<file path="config.mk">
export PLATFORM = asap7
export DESIGN_NAME = chess_display_driver
export DESIGN_NICKNAME = d
export VERILOG_FILES = /design/src/rtl/chess_display_driver.sv
export SDC_FILE = /design/constraint.sdc
export NUM_CORES = 1
export LEC_CHECK = 0
export CORE_ASPECT_RATIO = 1.2
export CORE_MARGIN = 1
export CORE_UTILIZATION = 40
export CORNER = BC
export DETAILED_ROUTE_END_ITERATION = 7
export DONT_BUFFER_PORTS = 1
export PLACE_DENSITY_LB_ADDON = 0.25
export SLEW_MARGIN = 15
export SYNTH_ARGS = -nofsm -noshare
export SYNTH_HDL_FRONTEND = slang
export SYNTH_SLANG_ARGS = --single-unit
</file>
<file path="constraint.sdc">
# times in ps, capacitances in fF
create_clock -name clk -period 610 [get_ports clk]
set_input_delay 30.5 -clock clk [delete_from_list [all_inputs] [get_ports clk]]
set_output_delay 30.5 -clock clk [all_outputs]
set_load 2 [all_outputs]
</file>
<file path="src/rtl/chess_display_driver.sv">
// Eight-digit multiplexed 7-segment driver for two MM.SS chess clocks.
// Frame-level input snapshot, per-slot anti-ghost blanking, expiry blink.
module chess_display_driver #(
  parameter int REFRESH_DIV  = 100000,
  parameter int BLANK_CYCLES = 16,
  parameter int BLINK_DIV    = 50000000
) (
  input  logic       clk,
  input  logic       reset,
  input  logic       enable,
  input  logic [1:0] player,
  input  logic [5:0] min1,
  input  logic [5:0] sec1,
  input  logic [5:0] min2,
  input  logic [5:0] sec2,
  output logic [7:0] an,
  output logic [6:0] seg,
  output logic       dp
);

  localparam int SW = (REFRESH_DIV > 1) ? $clog2(REFRESH_DIV) : 1;
  localparam int BW = (BLINK_DIV > 1) ? $clog2(BLINK_DIV) : 1;
  localparam logic [SW-1:0] SLOT_LAST  = SW'(REFRESH_DIV - 1);
  localparam logic [SW-1:0] BLANK_END  = SW'(BLANK_CYCLES);
  localparam logic [BW-1:0] BLINK_LAST = BW'(BLINK_DIV - 1);

  logic [SW-1:0] slot_cnt;
  logic [2:0]    dig;
  logic [BW-1:0] blink_cnt;
  logic          blink_phase;
  logic [5:0]    sh_min1, sh_sec1, sh_min2, sh_sec2;

  logic          tick;
  logic [5:0]    sec1_c, sec2_c;
  logic [3:0]    nib;
  logic          exp1, exp2, hide;
  logic [7:0]    an_next;
  logic [6:0]    seg_next;
  logic          dp_next;

  function automatic logic [3:0] tens_of(input logic [5:0] v);
    logic [3:0] t;
    t = '0;
    for (int unsigned k = 1; k <= 6; k++)
      if (v >= 6'(k * 10)) t = 4'(k);
    return t;
  endfunction

  function automatic logic [3:0] units_of(input logic [5:0] v);
    return 4'(v - ({2'b00, tens_of(v)} * 6'd10));
  endfunction

  function automatic logic [6:0] seg_code(input logic [3:0] n);
    case (n)
      4'd0:    return 7'h40;
      4'd1:    return 7'h79;
      4'd2:    return 7'h24;
      4'd3:    return 7'h30;
      4'd4:    return 7'h19;
      4'd5:    return 7'h12;
      4'd6:    return 7'h02;
      4'd7:    return 7'h78;
      4'd8:    return 7'h00;
      4'd9:    return 7'h10;
      default: return 7'h7F;
    endcase
  endfunction

  assign tick = (slot_cnt == SLOT_LAST);

  always_comb begin
    sec1_c = (sh_sec1 > 6'd59) ? 6'd59 : sh_sec1;
    sec2_c = (sh_sec2 > 6'd59) ? 6'd59 : sh_sec2;
    case (dig)
      3'd7:    nib = tens_of(sh_min1);
      3'd6:    nib = units_of(sh_min1);
      3'd5:    nib = tens_of(sec1_c);
      3'd4:    nib = units_of(sec1_c);
      3'd3:    nib = tens_of(sh_min2);
      3'd2:    nib = units_of(sh_min2);
      3'd1:    nib = tens_of(sec2_c);
      default: nib = units_of(sec2_c);
    endcase
    seg_next = seg_code(nib);
    exp1 = (sh_min1 == 6'd0) && (sh_sec1 == 6'd0);
    exp2 = (sh_min2 == 6'd0) && (sh_sec2 == 6'd0);
    // dig[2] separates player 1's half (7..4) from player 2's (3..0)
    hide = (slot_cnt < BLANK_END) ||
           (enable && blink_phase && (dig[2] ? exp1 : exp2));
    an_next = '1;
    if (!hide) an_next[dig] = 1'b0;
    dp_next = !(!hide && enable &&
                ((dig == 3'd6 && player == 2'b01) ||
                 (dig == 3'd2 && player == 2'b10)));
  end

  always_ff @(posedge clk) begin
    if (!reset) begin
      slot_cnt    <= '0;
      dig         <= '0;
      blink_cnt   <= '0;
      blink_phase <= 1'b0;
      sh_min1     <= '0;
      sh_sec1     <= '0;
      sh_min2     <= '0;
      sh_sec2     <= '0;
      an          <= '1;
      seg         <= '1;
      dp          <= 1'b1;
    end else begin
      slot_cnt <= tick ? '0 : slot_cnt + 1'b1;
      if (tick) begin
        dig <= dig + 1'b1;
        if (dig == 3'd7) begin
          sh_min1 <= min1;
          sh_sec1 <= sec1;
          sh_min2 <= min2;
          sh_sec2 <= sec2;
        end
      end
      if (blink_cnt == BLINK_LAST) begin
        blink_cnt   <= '0;
        blink_phase <= ~blink_phase;
      end else begin
        blink_cnt <= blink_cnt + 1'b1;
      end
      an  <= an_next;
      seg <= seg_next;
      dp  <= dp_next;
    end
  end

endmodule

</file>
<file path="asap7_excerpts/config.mk">
# From asap7/config.mk (excerpt)
# A value set with ?= is a default, which the design's own settings replace.
export DONT_USE_CELLS          = *x1p*_ASAP7* *xp*_ASAP7*
export DONT_USE_CELLS          += SDF* ICG*
export IO_PLACER_H             ?= M4
export IO_PLACER_V             ?= M5
export PLACE_DENSITY ?= 0.60
export MIN_ROUTING_LAYER       ?= M2
export MIN_CLK_ROUTING_LAYER   ?= M4
export MAX_ROUTING_LAYER       ?= M7
</file>
<file path="asap7_excerpts/tech.lef">
# From asap7/lef/asap7_tech_1x_201209.lef (excerpt)
LAYER M2
  TYPE ROUTING ;
  DIRECTION HORIZONTAL ;
  WIDTH 0.018 ;
  PITCH 0.045 0.036 ;
END M2
LAYER M3
  TYPE ROUTING ;
  DIRECTION VERTICAL ;
  PITCH 0.036 ;
  WIDTH 0.018 ;
END M3
LAYER M4
  TYPE ROUTING ;
  DIRECTION HORIZONTAL ;
  PITCH 0.048 ;
  WIDTH 0.024 ;
END M4
LAYER M5
  TYPE ROUTING ;
  DIRECTION VERTICAL ;
  PITCH 0.048 ;
  WIDTH 0.024 ;
END M5
LAYER M6
  TYPE ROUTING ;
  DIRECTION HORIZONTAL ;
  PITCH 0.064 ;
  WIDTH 0.032 ;
END M6
LAYER M7
  TYPE ROUTING ;
  DIRECTION VERTICAL ;
  PITCH 0.064 ;
  WIDTH 0.032 ;
  TYPE ROUTING ;
  DIRECTION VERTICAL ;
END M7
# From asap7/lef/asap7sc7p5t_28_R_1x_220121a.lef (excerpt)
SITE asap7sc7p5t
  CLASS CORE ;
  SIZE 0.054 BY 0.270 ;
END asap7sc7p5t
</file>
<file path="asap7_excerpts/setRC.tcl">
# From asap7/setRC.tcl (excerpt)
# kohm/um and fF/um, for estimates until the routed wires are extracted.
set_layer_rc -layer M2 -resistance 4.62311E-02 -capacitance 1.84542E-01
set_layer_rc -layer M3 -resistance 3.63251E-02 -capacitance 1.53955E-01
set_layer_rc -layer M4 -resistance 2.03083E-02 -capacitance 1.89434E-01
set_layer_rc -layer M5 -resistance 1.93005E-02 -capacitance 1.71593E-01
set_layer_rc -layer M6 -resistance 1.18619E-02 -capacitance 1.76146E-01
set_layer_rc -layer M7 -resistance 1.25311E-02 -capacitance 1.47030E-01
set_wire_rc -signal -resistance 3.23151E-02 -capacitance 1.73323E-01
set_wire_rc -clock -resistance 5.13971E-02 -capacitance 1.44549E-01
</file>
<file path="asap7_excerpts/cells.lib">
/* Excerpt of the cell library that the flow read, with its values unchanged. Cells: for some kinds
   of gate, the type with the most total area after synthesis of the first run. It also covers part
   of the worst setup path after layout of the first run. Delay tables are given for some arcs of
   that path, cut to the rows and columns near its slews and loads. Of an arc's conditions, only
   those that set its delay on the path are kept. All files have the units and conditions of the
   first. Everything else is left out. */
/* asap7/lib/NLDM/asap7sc7p5t_AO_RVT_FF_nldm_211120.lib.gz */
library (asap7sc7p5t_AO_RVT_FF_nldm_211120) {
  delay_model : table_lookup;
  capacitive_load_unit (1,ff);
  leakage_power_unit : "1pW";
  time_unit : "1ps";
  voltage_unit : "1V";
  nom_temperature : 0;
  nom_voltage : 0.77;
  operating_conditions (PVT_0P77V_0C) {
    process : 1;
    temperature : 0;
    voltage : 0.77;
  }
  lu_table_template (delay_template_7x7_x1) {
    variable_1 : input_net_transition;
    variable_2 : total_output_net_capacitance;
  }
  cell (AO32x1_ASAP7_75t_R) {
    area : 0.11664;
    pin (Y) {
      direction : output;
      function : "(A1 * A2 * A3) + (B1 * B2)";
      max_capacitance : 46.08;
      timing () {
        related_pin : "A3";
        timing_sense : positive_unate;
        timing_type : combinational;
        when : "(A1 * A2 * B1 * !B2)";
        cell_fall (delay_template_7x7_x1) {
          index_1 ("5, 10");
          index_2 ("1.44, 2.88, 5.76");
          values ( \
            "24.2785, 28.3827, 35.6179", \
            "25.4616, 29.5861, 36.8245" \
          );
        }
      }
    }
    pin (A1) {
      direction : input;
      capacitance : 0.555933;
    }
    pin (A2) {
      direction : input;
      capacitance : 0.469737;
    }
    pin (A3) {
      direction : input;
      capacitance : 0.517448;
    }
    pin (B1) {
      direction : input;
      capacitance : 0.485909;
    }
    pin (B2) {
      direction : input;
      capacitance : 0.443089;
    }
  }
}
/* asap7/lib/NLDM/asap7sc7p5t_OA_RVT_FF_nldm_211120.lib.gz */
library (asap7sc7p5t_OA_RVT_FF_nldm_211120) {
  lu_table_template (delay_template_7x7_x1) {
    variable_1 : input_net_transition;
    variable_2 : total_output_net_capacitance;
  }
  cell (OA211x2_ASAP7_75t_R) {
    area : 0.11664;
    pin (Y) {
      direction : output;
      function : "(A1 * B * C) + (A2 * B * C)";
      max_capacitance : 92.16;
      timing () {
        related_pin : "B";
        timing_sense : positive_unate;
        timing_type : combinational;
        when : "(A1 * A2 * C)";
        cell_fall (delay_template_7x7_x1) {
          index_1 ("5, 10");
          index_2 ("1.44, 2.88");
          values ( \
            "25.5709, 28.4498", \
            "27.1545, 30.0301" \
          );
        }
      }
    }
    pin (A1) {
      direction : input;
      capacitance : 0.541166;
    }
    pin (A2) {
      direction : input;
      capacitance : 0.570419;
    }
    pin (B) {
      direction : input;
      capacitance : 0.437017;
    }
    pin (C) {
      direction : input;
      capacitance : 0.447261;
    }
  }
}
/* asap7/lib/NLDM/asap7sc7p5t_SIMPLE_RVT_FF_nldm_211120.lib.gz */
library (asap7sc7p5t_SIMPLE_RVT_FF_nldm_250407) {
  lu_table_template (delay_template_7x7) {
    variable_1 : input_net_transition;
    variable_2 : total_output_net_capacitance;
  }
  cell (AND2x2_ASAP7_75t_R) {
    area : 0.08748;
    pin (Y) {
      direction : output;
      function : "(A * B)";
      max_capacitance : 92.16;
      timing () {
        related_pin : "B";
        timing_sense : positive_unate;
        timing_type : combinational;
        cell_fall (delay_template_7x7) {
          index_1 ("20, 40, 80");
          index_2 ("1.44, 2.88, 5.76");
          values ( \
            "18.7696, 20.9977, 24.8384", \
            "23.5796, 25.9486, 29.8863", \
            "30.38, 32.9329, 37.0757" \
          );
        }
      }
    }
    pin (A) {
      direction : input;
      capacitance : 0.565527;
    }
    pin (B) {
      direction : input;
      capacitance : 0.577011;
    }
  }
  cell (AND3x1_ASAP7_75t_R) {
    area : 0.08748;
    cell_leakage_power : 64.4823;
    leakage_power () {
      value : 64.4823;
    }
    pin (Y) {
      direction : output;
      function : "(A * B * C)";
      max_capacitance : 46.08;
    }
    pin (A) {
      direction : input;
      capacitance : 0.653322;
    }
    pin (B) {
      direction : input;
      capacitance : 0.612447;
    }
    pin (C) {
      direction : input;
      capacitance : 0.645417;
    }
  }
  cell (NAND2x1_ASAP7_75t_R) {
    area : 0.08748;
    cell_leakage_power : 73.0228;
    leakage_power () {
      value : 73.0228;
    }
    pin (Y) {
      direction : output;
      function : "(!A) + (!B)";
      max_capacitance : 46.08;
    }
    pin (A) {
      direction : input;
      capacitance : 1.07898;
    }
    pin (B) {
      direction : input;
      capacitance : 1.08055;
    }
  }
  cell (OR3x1_ASAP7_75t_R) {
    area : 0.08748;
    pin (Y) {
      direction : output;
      function : "(A) + (B) + (C)";
      max_capacitance : 46.08;
      timing () {
        related_pin : "B";
        timing_sense : positive_unate;
        timing_type : combinational;
        cell_fall (delay_template_7x7) {
          index_1 ("10, 20");
          index_2 ("1.44, 2.88");
          values ( \
            "22.8326, 27.0857", \
            "25.0305, 29.2927" \
          );
        }
      }
    }
    pin (A) {
      direction : input;
      capacitance : 0.653695;
    }
    pin (B) {
      direction : input;
      capacitance : 0.613187;
    }
    pin (C) {
      direction : input;
      capacitance : 0.646268;
    }
  }
}
/* asap7/lib/NLDM/asap7sc7p5t_SEQ_RVT_FF_nldm_220123.lib */
library (asap7sc7p5t_SEQ_RVT_FF_nldm_220123) {
  lu_table_template (delay_template_7x7) {
    variable_1 : input_net_transition;
    variable_2 : total_output_net_capacitance;
  }
  cell (DFFHQNx1_ASAP7_75t_R) {
    area : 0.2916;
    leakage_power () {
      value : 150.698;
    }
    pin (QN) {
      direction : output;
      function : "IQN";
      max_capacitance : 46.08;
      timing () {
        related_pin : "CLK";
        timing_sense : non_unate;
        timing_type : rising_edge;
        cell_rise (delay_template_7x7) {
          index_1 ("20, 40, 80");
          index_2 ("5.76, 11.52");
          values ( \
            "55.7888, 71.7458", \
            "59.4977, 75.4545", \
            "64.3239, 80.2705" \
          );
        }
      }
    }
    pin (CLK) {
      direction : input;
      capacitance : 0.52201;
    }
    pin (D) {
      direction : input;
      capacitance : 0.62135;
    }
    ff (IQN,IQNN) {
      clocked_on : "CLK";
      next_state : "!D";
    }
  }
}
</file>
# == Word-level counts from Yosys, hierarchy flattened ==
# Memory sizes are Yosys's and may differ from the RTL's. A register that Yosys moved wholly into a read port is not among the register bits.
# Cells that the tools add are included.
# Widths: inputs -> output; s select.
# totals
word_cells,122
ff_bits,80
mem_bits_ro,112
out_inout_bits,16
inputBits,29
memories,1
# classes
muxes,34
multipliers,4
reduce_logical,23
bitwise,3
n_addsub,7
n_eq_ne,11
magnitude_cmp,29
# memory_table
memory,depth,width,read_ports,rd_ports_with_merged_regs,wr,line,source
(no name shown),16,7,1,1,0,54,case (n)
# op_table
operator,count
$mux 4,24
$ge 6x6->1 const B,12
$ge 6x5->1 const B,8
$pmux 4 s7,1
$add 26x1->26 const B,1
$eq 26x26->1 const B,1
$ge 6x4->1 const B,4
$logic_not 6->1,4
$add 17x1->17 const B,1
$eq 17x17->1 const B,1
$lt 17x5->1 const B,1
$mul 4x3->3 const B,4
$sub 4x4->4,4
$eq 3x3->1 const B,4
$gt 6x6->1 const B,2
$mux 6,2
$logic_and 1x1->1,9
$not 8->8,1
$reduce_or 7->1,1
$eq 3x2->1 const B,2
$mux 1,6
$reduce_or 2->1,3
$lt 3x4->1 const B,1
$add 3x1->3 const B,1
9 further kinds,13

# == Longest topological paths before layout ==
# Gate-level depths: netlist of the first run.
# depth
depth_word,13
depth_mapped,14
mapped_depth_nobuf,12

# == Least setup slack after synthesis of the first run ==
# Ideal clock, no wire load.
# synth_path
path_kind,flip-flop to flip-flop
startpoint,register sh_sec1[4]
endpoint,register seg[6]
t_arrival_ps,296.7
setup_time_ps,15.1
period_less_slack_ps,311.7
t_required_ps,594.9
stages_incl_launch_ff,14
path_buffers,2
slack_ps,298.3
path_cell_list,DFFHQNx1 > BUFx2 > INVx1 > OR3x1 > OA211x2 > OR3x1 > FAx1 > AO21x1 > AO21x1 > AO32x1 > BUFx2 > INVx1 > AND3x1 > OR3x1
# synth_between
elab_chain_cells,13
elab_cells_between_ends,18
cone_classes,add/sub: 1; mul: 1; order compare: 7; mux: 9
# synth_rtl
element,line,source
"start, declared",31,"logic [5:0] sh_min1, sh_sec1, sh_min2, sh_sec2;"
"start signal, assigned",104,sh_sec1 <= '0;
"start signal, assigned",116,sh_sec1 <= sec1;
$gt 6x6->1,72,sec1_c = (sh_sec1 > 6'd59) ? 6'd59 : sh_sec1;
$mux 6 (*),72,
$ge 6x4->1,45,if (v >= 6'(k * 10)) t = 4'(k);
$mux 1,45,
$mux 4 (5 in series),45,
$mux 4,74,case (dig)
$mul 4x3->3,50,"return 4'(v - ({2'b00, tens_of(v)} * 6'd10));"
$sub 4x4->4,50,
$pmux 4 s7 (*),74,
"end, declared",17,"output logic [6:0] seg,"
# Mark *: on every way between the ends. The rest lies on a longest branch, timed or not. The select of a mux whose other input is x is not followed.
# A chain may end at the register's enable or synchronous reset.

# == Worst setup path in the final report of the first run ==
# layout_path
startpoint,register sh_sec1[4]
endpoint,register seg[0]
# The elaborated chain is that of the path after synthesis.

# == The excerpt's cells in the synthesized netlist of the first run ==
# synth_cells_by_type
cell_type,count,total_area_um2
DFFHQNx1,87,25.369
NAND2x1,67,5.861
AND3x1,61,5.336
OA211x2,39,4.549
AND2x2,27,2.362
OR3x1,25,2.187
AO32x1,1,0.117
types not in the excerpt (33),259,24.742
total,566,70.523

# == Worst setup path after layout of the first run, arc by arc ==
# Extracted parasitics: loads include the wires, and delays are computed at the effective capacitance, not at the whole load.
# layout_launch
path_kind,flip-flop to flip-flop
launch_clock_arrival_ps,48.5
# layout_path_arcs
cell_type,arc,edges,wire_delay_in_ps,input_transition_ps,load_cap_fF,cell_delay_ps
DFFHQNx1,CLK -> QN,rise -> rise,0.0,20.0,9.28,65.1
INVx1,A -> Y,rise -> fall,1.1,64.7,3.39,23.8
OR3x1,C -> Y,fall -> fall,0.2,31.2,0.54,23.1
OA211x2,B -> Y,fall -> fall,0.0,8.8,0.67,25.2
OR3x1,B -> Y,fall -> fall,0.0,10.7,1.76,23.8
FAx1,CI -> SN,fall -> fall,0.2,14.1,0.81,30.0
AO21x1,A2 -> Y,fall -> fall,0.1,23.5,0.72,18.1
AO21x1,A1 -> Y,fall -> fall,0.1,8.6,0.61,15.0
AO32x1,A3 -> Y,fall -> fall,0.0,7.4,5.52,35.0
AND2x2,B -> Y,fall -> fall,1.2,33.3,1.37,21.8
OR4x1,B -> Y,fall -> fall,0.1,7.8,1.12,25.8
NAND2x1,B -> Y,fall -> rise,0.1,12.4,0.66,8.1
# layout_capture
t_arrival_ps,366.4
t_required_ps,645.7
slack_ps,279.3

==> results by group, run 1 <==
Routing
  • Antenna viol nets, final: 0
  • WL final: roughly 1300 microns
  • Routed wl M4: between 70 and 80 microns
  • M3 WL: roughly 660 microns
  • Vias per inst: 6.95
  • Wire per inst: between 1.5 and 2 microns
  • Iter 0 DRT Violations: 112
  • DR DRC count: 0
  • Vias: between 4000 and 5000
  • DRT Pass-1 Iters: 4
  • DRT M2 WL: between 500 and 600 microns

Global routing
  • First-pass GRT wire length: around 2100 microns
  • Grt ovf: 0
  • Vias in the first global route: approximately 4700
  • Largest net degree at the start of global routing: 49
  • Overall Global Routing Usage: ~7%

Logic synthesis
  • Yosys reg bits: 87
  • Yosys cell types: 40
  • Top_reg_cell synth: DFFHQNx1
  • Syn Area/Cell: roughly 0.12 sq um
  • YS warnings: 1
  • Sequential area share after synthesis: between 30% and 40%
  • Cell taking the most area after synthesis: DFFHQNx1
  • Syn_nets: around 600
  • Synth top area share: a little over a third
  • Top cells by area, synth: DFFHQNx1 36%, NAND2x1 8.3%, AND3x1 7.6%
  • Syn Inst Count: ~570
  • Async S/R FF share, synth: 0%
  • Cell Area, Synth: around 71 sq um

Die
  • Initial Util: 40.9%
  • Die area: 234 sq um
  • Die width: roughly 14 microns
  • Io pins: 45
  • Die H: ~17 microns
  • Std-Cell Core Area: 172 sq um
  • Row count: 53

Status
  • Status: finished clean

STA
  • Skew final: 4.44 ps
  • Slew Limit Fails: 0
  • Peak Freq: approximately 3000 MHz
  • Min Clock Period, post-route: about 330 ps
  • RSZ-0062 raised after global routing: false
  • Relative slew slack: roughly half
  • Final Hold Viols: 0
  • Tcrit/Tclk final: a little over half
  • Tightest Pin Transition: about 160 ps
  • Hold Worst Slack: between 3 and 4 ps
  • Endpoints failing setup: 0
  • Setup TNS: 0 ps

Worst setup path
  • CP cell instances: INVx1, OR3x1, OA211x2, OR3x1, FAx1, AO21x1, AO21x1, AO32x1, AND2x2, OR4x1, NAND2x1
  • Data required, critical path: around 650 ps
  • Crit path kind: reg -> reg
  • Critical Path Sink Type: flop
  • Crit path launch type: flop
  • Slowest-stage cell, CP: DFFHQNx1
  • CP max FO: 11
  • Crit path largest cell delay: 65 ps
  • Worst path arrival time: roughly 370 ps

CTS
  • Clock Tree Root: BUFx4
  • Skew-Pair Late Insertion Delay: 50 ps
  • CTS buffer count: 9
  • CTS Sinks: 87
  • CTS tree: built
  • # resized after CTS: 0
  • CTS clock-pin slew for the worst setup and hold paths: ~20 ps
  • Clock buffer depth: 2
  • H-tree depth: 3

Power
  • Pwr dens: about 5000 mW/mm^2
  • Total power: ~380 uW
  • VDD IR max: around 1500 uV
  • Lkg Pwr: 51.5 nW

Cells and area
  • Diode count: 0
  • Share of post-route cells with drive strength above 1: between 30% and 40%
  • Area growth syn-to-layout: 8.91%
  • Layout Nets: between 600 and 700
  • Post-layout util: around 45%
  • Filler Cell Count: 907

Run
  • Max Cap Viol: 0

Placed design
  • Number of port buffers: 0
  • Post-DP HPWL: ~900 microns
  • Gp weighted congestion: 0.580

Worst hold path
  • HP Class: in -> reg
## cells by family after synthesis
family                     count (synthesis)  share of synthesized area [%]
DFF                                       87                           36.0
AOI/OAI and AO/OA                        101                           17.2
and+or+nand+nor                          260                           33.9
adders and majority gates                  7                           1.72
buffers and inverters                     94                           7.36
xor gates and xnor gates                  17                           3.89
## report_power, final
| part | internal [mW] | switching [mW] | total (mW) |
|---|---|---|---|
| sequential | 0.215 | 0.00198 | 0.217 |
| combinational | 0.00651 | 0.00608 | 0.0126 |
| clock | 0.0770 | 0.0768 | 0.154 |
## registers in the layout, indices dropped and copies added, names as in the netlist
signal / cells
an: 8
blink_cnt: 26
blink_phase: 1
dig: 3
dp: 1
seg: 7
sh_min1: 6
sh_min2: 6
sh_sec1: 6
sh_sec2: 6
slot_cnt: 17
## worst paths after layout
check	start	end	slack, ps	cells after the start
min reg2reg	blink_cnt[4]	blink_cnt[4]	47	2
max reg2reg	sh_sec1[4]	seg[0]	279	11
max	sh_sec1[4]	seg[0]	279	11
min	reset	slot_cnt[7]	3	2
## final cells by class
type                       instances  area (sq um)  area share, %
sequential                        87          25.4           33.0
multi-input combinational        385          40.0           52.0
inverter                          57          2.49           3.25
clock buffer                      13          1.78           2.32
tap                              106          3.09           4.02
clock inverter                     3         0.248          0.323
timing repair buffer              53          3.86           5.03
## layer usage
layer / part of all wire, % / track usage [%]
M5: 2.8 / 2.23
M7: 0 / 0
M4: 6.1 / 2.11
M6: 0 / 0
M3: 51 / 14.0
M2: 40 / 15.6
## placed cells by master, fill, tap and decap left out, types with 4 or more instances in the layout
cell type,synthesis,final
AND2x2,27,27
AND3x1,61,61
AND4x1,13,13
AND5x1,4,4
AO21x1,16,16
AO221x1,4,4
AOI21x1,6,6
BUFx2,37,54
BUFx4,0,9
DFFHQNx1,87,87
FAx1,4,4
INVx1,57,57
NAND2x1,67,67
NOR2x1,5,5
OA211x2,39,39
OA21x2,6,6
OAI21x1,16,16
OR2x2,23,23
OR3x1,25,25
OR4x1,19,19
XNOR2x2,7,7
XOR2x2,9,9
## per-stage QoR
step,setup WS [ps],instances,instance area [sq um]
after global routing,271,704,76.8
final,279,704,76.8
after global placement,285,635,70.9
after detailed placement,280,635,70.9
after floorplan,298,566,70.5
after CTS,281,704,76.8
## timing repair
action,in CTS,in global routing
endpoints found under the hold margin,47,0
hold buffers,53,0
setup buffers,0,0
## synthesized netlist by cell type, types with 9 or more instances
cell and count:
OA211x2 39, AND2x2 27, OAI21x1 16, DFFHQNx1 87, NAND2x1 67, XOR2x2 9, OR2x2 23, OR4x1 19
AO21x1 16, OR3x1 25, BUFx2 37, AND4x1 13, AND3x1 61, INVx1 57
## critical path: cells and delay by family, from the launching register on
kind,cells,cell delay [ps]
and+or+nand+nor,5,103
AOI/OAI and AO/OA,4,93
buffers and inverters,1,24
DFF,1,65
adders and majority gates,1,30
No activity file was read; power rests on OpenSTA's default activity.
==> run 2: changes to the inputs <==
clock period = 320 ps   (was 610 ps; I/O delays follow)
==> results by group, run 2 (synthesized netlist as in run 1, its figures left out) <==
Cells and area
  • Most common cell after layout, fill and taps aside: DFFHQNx1 (unchanged)
  • Most frequent cells in the layout: 87 x DFFHQNx1, 78 x BUFx2, 67 x NAND2x1 (was 87 x DFFHQNx1, 67 x NAND2x1, 61 x AND3x1)
  • Diode count: 0 (unchanged)
  • Non-Filler Instances: 755 (was 704)
  • Filler Cell Count: 875 (was 907)
  • Largest regs: blink_cnt (26), slot_cnt (17), an (8) (unchanged)
  • Biggest register: blink_cnt (unchanged)
  • Area growth syn-to-layout: 14.8% (was 8.91%)
  • Number of flip-flops in the largest register: 26 (unchanged)
  • Layout Nets: 677 (was 626)
  • Share of post-route cells with drive strength above 1: 38.7% (was 33.4%)

Global routing
  • Largest net degree at the start of global routing: 50 (was 49)
  • Vias in the first global route: 4919 (was 4704)
  • First-pass GRT wire length: 2190 microns (was 2150 microns)
  • Grt ovf: 0 (unchanged)
  • Overall Global Routing Usage: 7.08% (was 6.98%)

STA
  • Final Hold Viols: 0 (unchanged)
  • Min Clock Period, post-route: 308 ps (was 331 ps)
  • Peak Freq: 3240 MHz (was 3020 MHz)
  • RSZ-0062 raised after global routing: false (unchanged)
  • Tightest Pin Transition: 136 ps (was 159 ps)
  • Slew Limit Fails: 0 (unchanged)
  • Endpoints failing setup: 0 (unchanged)
  • Relative slew slack: 57.5% (was 50.2%)
  • Skew final: 3.76 ps (was 4.44 ps)
  • Tcrit/Tclk final: 96.4% (was 54.2%)
  • Setup TNS: 0 ps (unchanged)

Power
  • Combinational power share: 4.3% (was 3.3%)
  • Internal Power: 575 uW (was 299 uW)
  • Clock Power Share: 39.8% (was 40.1%)
  • Sequential power share: 55.9% (was 56.6%)
  • Psw: 164 uW (was 84.9 uW)
  • Switch share: 22.2% (was 22.1%)
  • Pwr dens: 9130 mW/mm^2 (was 4990 mW/mm^2)
  • Lkg Pwr: 56.7 nW (was 51.5 nW)
  • VDD IR max: 2840 uV (was 1530 uV)

Worst hold path
  • Hold path depth: 5 (was 2)
  • HP Class: in -> reg (unchanged)
  • Hold wc startpoint: enable (was reset)

Worst setup path
  • R2R depth: 11 (unchanged)
  • Launch point of the worst path: sh_min2[3] (was sh_sec1[4])
  • CP max FO: 6 (was 11)
  • Crit path launch type: flop (unchanged)
  • Reg-to-Reg Start: sh_min2[3] (was sh_sec1[4])
  • Data required, critical path: 355 ps (was 646 ps)
  • Critical Path Sink Type: flop (unchanged)
  • Worst path arrival time: 344 ps (was 366 ps)
  • Crit path kind: reg -> reg (unchanged)

Routing
  • Iter 0 DRT Violations: 91 (was 112)
  • Antenna viol nets, final: 0 (unchanged)
  • DRT Pass-1 Iters: 4 (unchanged)
  • DR DRC count: 0 (unchanged)
  • Wire per inst: 1.75 microns (was 1.85 microns)
  • Vias: 5078 (was 4893)
  • WL final: 1320 microns (was 1300 microns)
  • Vias per inst: 6.73 (was 6.95)

Placed design
  • Gp weighted congestion: 0.600 (was 0.580)
  • Cell Count Post-Placement: 662 (was 635)
  • Number of port buffers: 0 (unchanged)
  • Post-DP HPWL: 962 microns (was 922 microns)

Die
  • Io pins: 45 (unchanged)
  • Die width: 14.1 microns (unchanged)
  • Die H: 16.5 microns (unchanged)
  • Row count: 53 (unchanged)
  • Std-Cell Core Area: 172 sq um (unchanged)
  • Die area: 234 sq um (unchanged)
  • Initial Util: 40.9% (unchanged)

CTS
  • H-tree depth: 3 (unchanged)
  • Clock buffer depth: 2 (unchanged)
  • CTS tree: built (unchanged)
  • CTS buffer count: 9 (unchanged)
  • Post-CTS Setup Repair Bufs: 0 (unchanged)
  • Skew-Pair Late Insertion Delay: 49 ps (was 50 ps)
  • CTS Sinks: 87 (unchanged)
  • CTS clock-pin slew for the worst setup and hold paths: 20 ps (about the same)
  • Clock Tree Root: BUFx4 (unchanged)

Run
  • Max Cap Viol: 0 (unchanged)

Status
  • Status: finished clean (unchanged)
run 2: worst paths after layout:
check | end | slack [ps]
hold / removal | dp | 8
hold reg to reg | blink_cnt[4] | 46
setup reg to reg | seg[0] | 12
setup / recovery | seg[0] | 12
run 2: repair_timing:
item / CTS / global route
hold endpoints to repair: 62 / 0
gates resized for setup: 0 / 0
hold buffers: 77 / 0
run 2: cell type report:
cell class | instances | area, sq um | area share, %
timing repair buffer | 104 | 8.03 | 9.92
sequential | 87 | 25.4 | 31.3
inverter | 57 | 2.49 | 3.08
tap | 106 | 3.09 | 3.82
clock buffer | 13 | 1.78 | 2.20
clock inverter | 3 | 0.248 | 0.306
multi-input combinational | 385 | 40.0 | 49.4
run 2: power by group through the flow:
| stage | registers, mW | clock network (mW) | logic [mW] |
|---|---|---|---|
| finish | 0.413 | 0.294 | 0.0314 |
| global route | 0.413 | 0.309 | 0.0330 |
| CTS | 0.413 | 0.299 | 0.0314 |
| detailed placement | 0.430 | 0 | 0.0140 |
| global placement | 0.430 | 0 | 0.0138 |
| floorplan | 0.430 | 0 | 0.0162 |
run 2: through the flow:
stage          power (mW)  hold slack (ps)  area, sq um  setup slack (ps)  util, %
2_1_floorplan       0.446             26.4         70.5              8.29        -
3_3_place_gp        0.444             20.1         73.3              16.5     42.6
3_5_place_dp        0.444             20.0         73.3              12.5     42.6
4_1_cts             0.744             5.77         81.0              12.6     47.0
5_1_grt             0.756             6.50         81.0              3.29     47.0
6_report            0.739             7.71         81.0              11.6     47.0
run 2: worst max-delay path: stages (launching register included):
cell and delay [ps]:
DFFHQNx1 52, INVx1 24, AND3x1 20, OA21x2 20
OR3x1 24, FAx1 28, OR2x2 20, AO21x1 14
AO32x1 35, AND2x2 22, OR4x1 26, NAND2x1 8
run 2: routing by layer:
layer | wire, microns | up-vias | part of all wire [%] | track usage [%]
M7 | 0 | - | 0 | 0
M6 | 0 | 0 | 0 | 0
M5 | 41 | 0 | 3.1 | 2.60
M4 | 64 | 43 | 4.8 | 1.53
M3 | 680 | 175 | 51 | 14.8
M2 | 537 | 2753 | 41 | 15.5
M1 | - | 2107 | - | -
==> run 3: changes to the inputs <==
SETUP_SLACK_MARGIN = 40.0   (was unset)
==> results by group, run 3 (synthesized netlist as in run 1, its figures left out) <==
Cells and area
  • Area growth syn-to-layout: 26.9% (was 14.8%)
  • Largest regs: blink_cnt (26), slot_cnt (17), an (8) (unchanged)
  • Filler Cell Count: 892 (was 875)
  • Most common cell after layout, fill and taps aside: BUFx2 (was DFFHQNx1)
  • Layout Nets: 770 (was 677)
  • Number of flip-flops in the largest register: 26 (unchanged)
  • Share of post-route cells with drive strength above 1: 48.7% (was 38.7%)
  • Most frequent cells in the layout: 136 x BUFx2, 78 x DFFHQNx1, 67 x NAND2x1 (was 87 x DFFHQNx1, 78 x BUFx2, 67 x NAND2x1)
  • Final instance area: 89.5 sq um (was 81.0 sq um)
  • Biggest register: blink_cnt (unchanged)
  • Diode count: 0 (unchanged)

Routing
  • Antenna viol nets, final: 0 (unchanged)
  • Wire per inst: 1.69 microns (was 1.75 microns)
  • WL final: 1430 microns (was 1320 microns)
  • Vias per inst: 6.42 (was 6.73)
  • DRT Pass-1 Iters: 4 (unchanged)
  • Iter 0 DRT Violations: 99 (was 91)
  • Vias: 5443 (was 5078)
  • DR DRC count: 0 (unchanged)

Placed design
  • Post-DP HPWL: 968 microns (was 962 microns)
  • Pre-CTS WS: 16.8 ps (was 12.5 ps)
  • Post-DP Area: 74.1 sq um (was 73.3 sq um)
  • Number of port buffers: 0 (unchanged)
  • Gp weighted congestion: 0.581 (was 0.600)

Global routing
  • Grt ovf: 0 (unchanged)
  • Largest net degree at the start of global routing: 51 (was 50)
  • First-pass GRT wire length: 2350 microns (was 2190 microns)
  • Overall Global Routing Usage: 7.64% (was 7.08%)
  • Vias in the first global route: 5309 (was 4919)

Worst setup path
  • CP max FO: 5 (was 6)
  • Critical Path Sink Type: flop (unchanged)
  • Data required, critical path: 361 ps (was 355 ps)
  • Crit path kind: reg -> reg (unchanged)
  • Worst path arrival time: 330 ps (was 344 ps)
  • Crit path launch type: flop (unchanged)

STA
  • Relative slew slack: 73.6% (was 57.5%)
  • Slew Limit Fails: 0 (unchanged)
  • Skew final: 3.23 ps (was 3.76 ps)
  • Peak Freq: 3460 MHz (was 3240 MHz)
  • RSZ-0062 raised after global routing: true (was false)
  • Min Clock Period, post-route: 289 ps (was 308 ps)
  • Tightest Pin Transition: 84.5 ps (was 136 ps)
  • Setup ws final: 31.2 ps (was 11.6 ps)
  • Endpoints failing setup: 0 (unchanged)
  • Hold Worst Slack: 2.96 ps (was 7.71 ps)
  • Setup TNS: 0 ps (unchanged)
  • Tcrit/Tclk final: 90.2% (was 96.4%)
  • Final Hold Viols: 0 (unchanged)

Power
  • Lkg Pwr: 67.6 nW (was 56.7 nW)
  • VDD IR max: 2900 uV (was 2840 uV)
  • Pwr dens: 9000 mW/mm^2 (was 9130 mW/mm^2)

CTS
  • Skew-Pair Late Insertion Delay: 49 ps (about the same)
  • CTS buffer count: 9 (unchanged)
  • Clock buffer depth: 2 (unchanged)
  • CTS clock-pin slew for the worst setup and hold paths: 20 ps (about the same)
  • CTS tree: built (unchanged)
  • H-tree depth: 3 (unchanged)
  • CTS Sinks: 87 (unchanged)
  • Clock Tree Root: BUFx4 (unchanged)

Run
  • Max Cap Viol: 0 (unchanged)

Die
  • Std-Cell Core Area: 172 sq um (unchanged)
  • Row count: 53 (unchanged)
  • Io pins: 45 (unchanged)
  • Die width: 14.1 microns (unchanged)
  • Die area: 234 sq um (unchanged)
  • Initial Util: 40.9% (unchanged)
  • Die H: 16.5 microns (unchanged)

Status
  • Status: finished clean (unchanged)

Worst hold path
  • HP Class: in -> reg (unchanged)
## run 3: final cells by class
class	instances	area, sq um	area share [%]
clock buffer	15	2.41	2.69
clock inverter	1	0.102	0.114
timing repair buffer	197	15.5	17.4
multi-input combinational	385	40.2	44.9
inverter	57	2.61	2.92
tap	106	3.09	3.46
sequential	87	25.5	28.5
## run 3: critical path: stages (launching register included)
cell,delay [ps]
DFFHQNx2,54
INVx4,6
OR3x1,19
OA211x2,26
OR3x1,24
FAx1,30
AO21x1,19
AO21x1,14
AO32x2,32
BUFx6f,16
INVx3,8
AND3x1,18
OR3x1,12
## run 3: report_power, final
group	switching, mW	internal [mW]
logic	0.0152	0.0265
registers	0.00200	0.410
clock network	0.149	0.202
total	0.166	0.639
## run 3: worst paths after layout
check	start	endpoint	slack, ps	depth (start not counted)
min reg2reg	slot_cnt[13]	slot_cnt[13]	48	2
max	sh_sec1[4]	seg[6]	31	12
max reg2reg	sh_sec1[4]	seg[6]	31	12
min	reset	blink_cnt[21]	3	4
## run 3: timing repair
action / in CTS / in global routing
hold buffers: 133 / 3
cloned: 0 / 0
pin swaps: 5 / 4
endpoints found under the setup margin: 6 / 20
setup buffers: 14 / 14
resized for setup: 11 / 5
endpoints found under the hold margin: 62 / 3
## run 3: stage by stage
step	instances	utilization (%)	total power [mW]
finish	848	51.9	0.805
global route	848	51.9	0.822
CTS	831	51.0	0.803
detailed placement	668	43.0	0.444
global placement	668	43.0	0.444
floorplan	566	-	0.446
## run 3: routing by layer
| layer | GRT usage [%] | routed length [microns] | vias up |
|---|---|---|---|
| M1 | - | - | 2292 |
| M3 | 16.9 | 783 | 167 |
| M4 | 2.25 | 70 | 37 |
| M5 | 2.18 | 41 | 0 |
| M7 | 0 | 0 | - |
| M2 | 15.5 | 534 | 2947 |
| M6 | 0 | 0 | 0 |
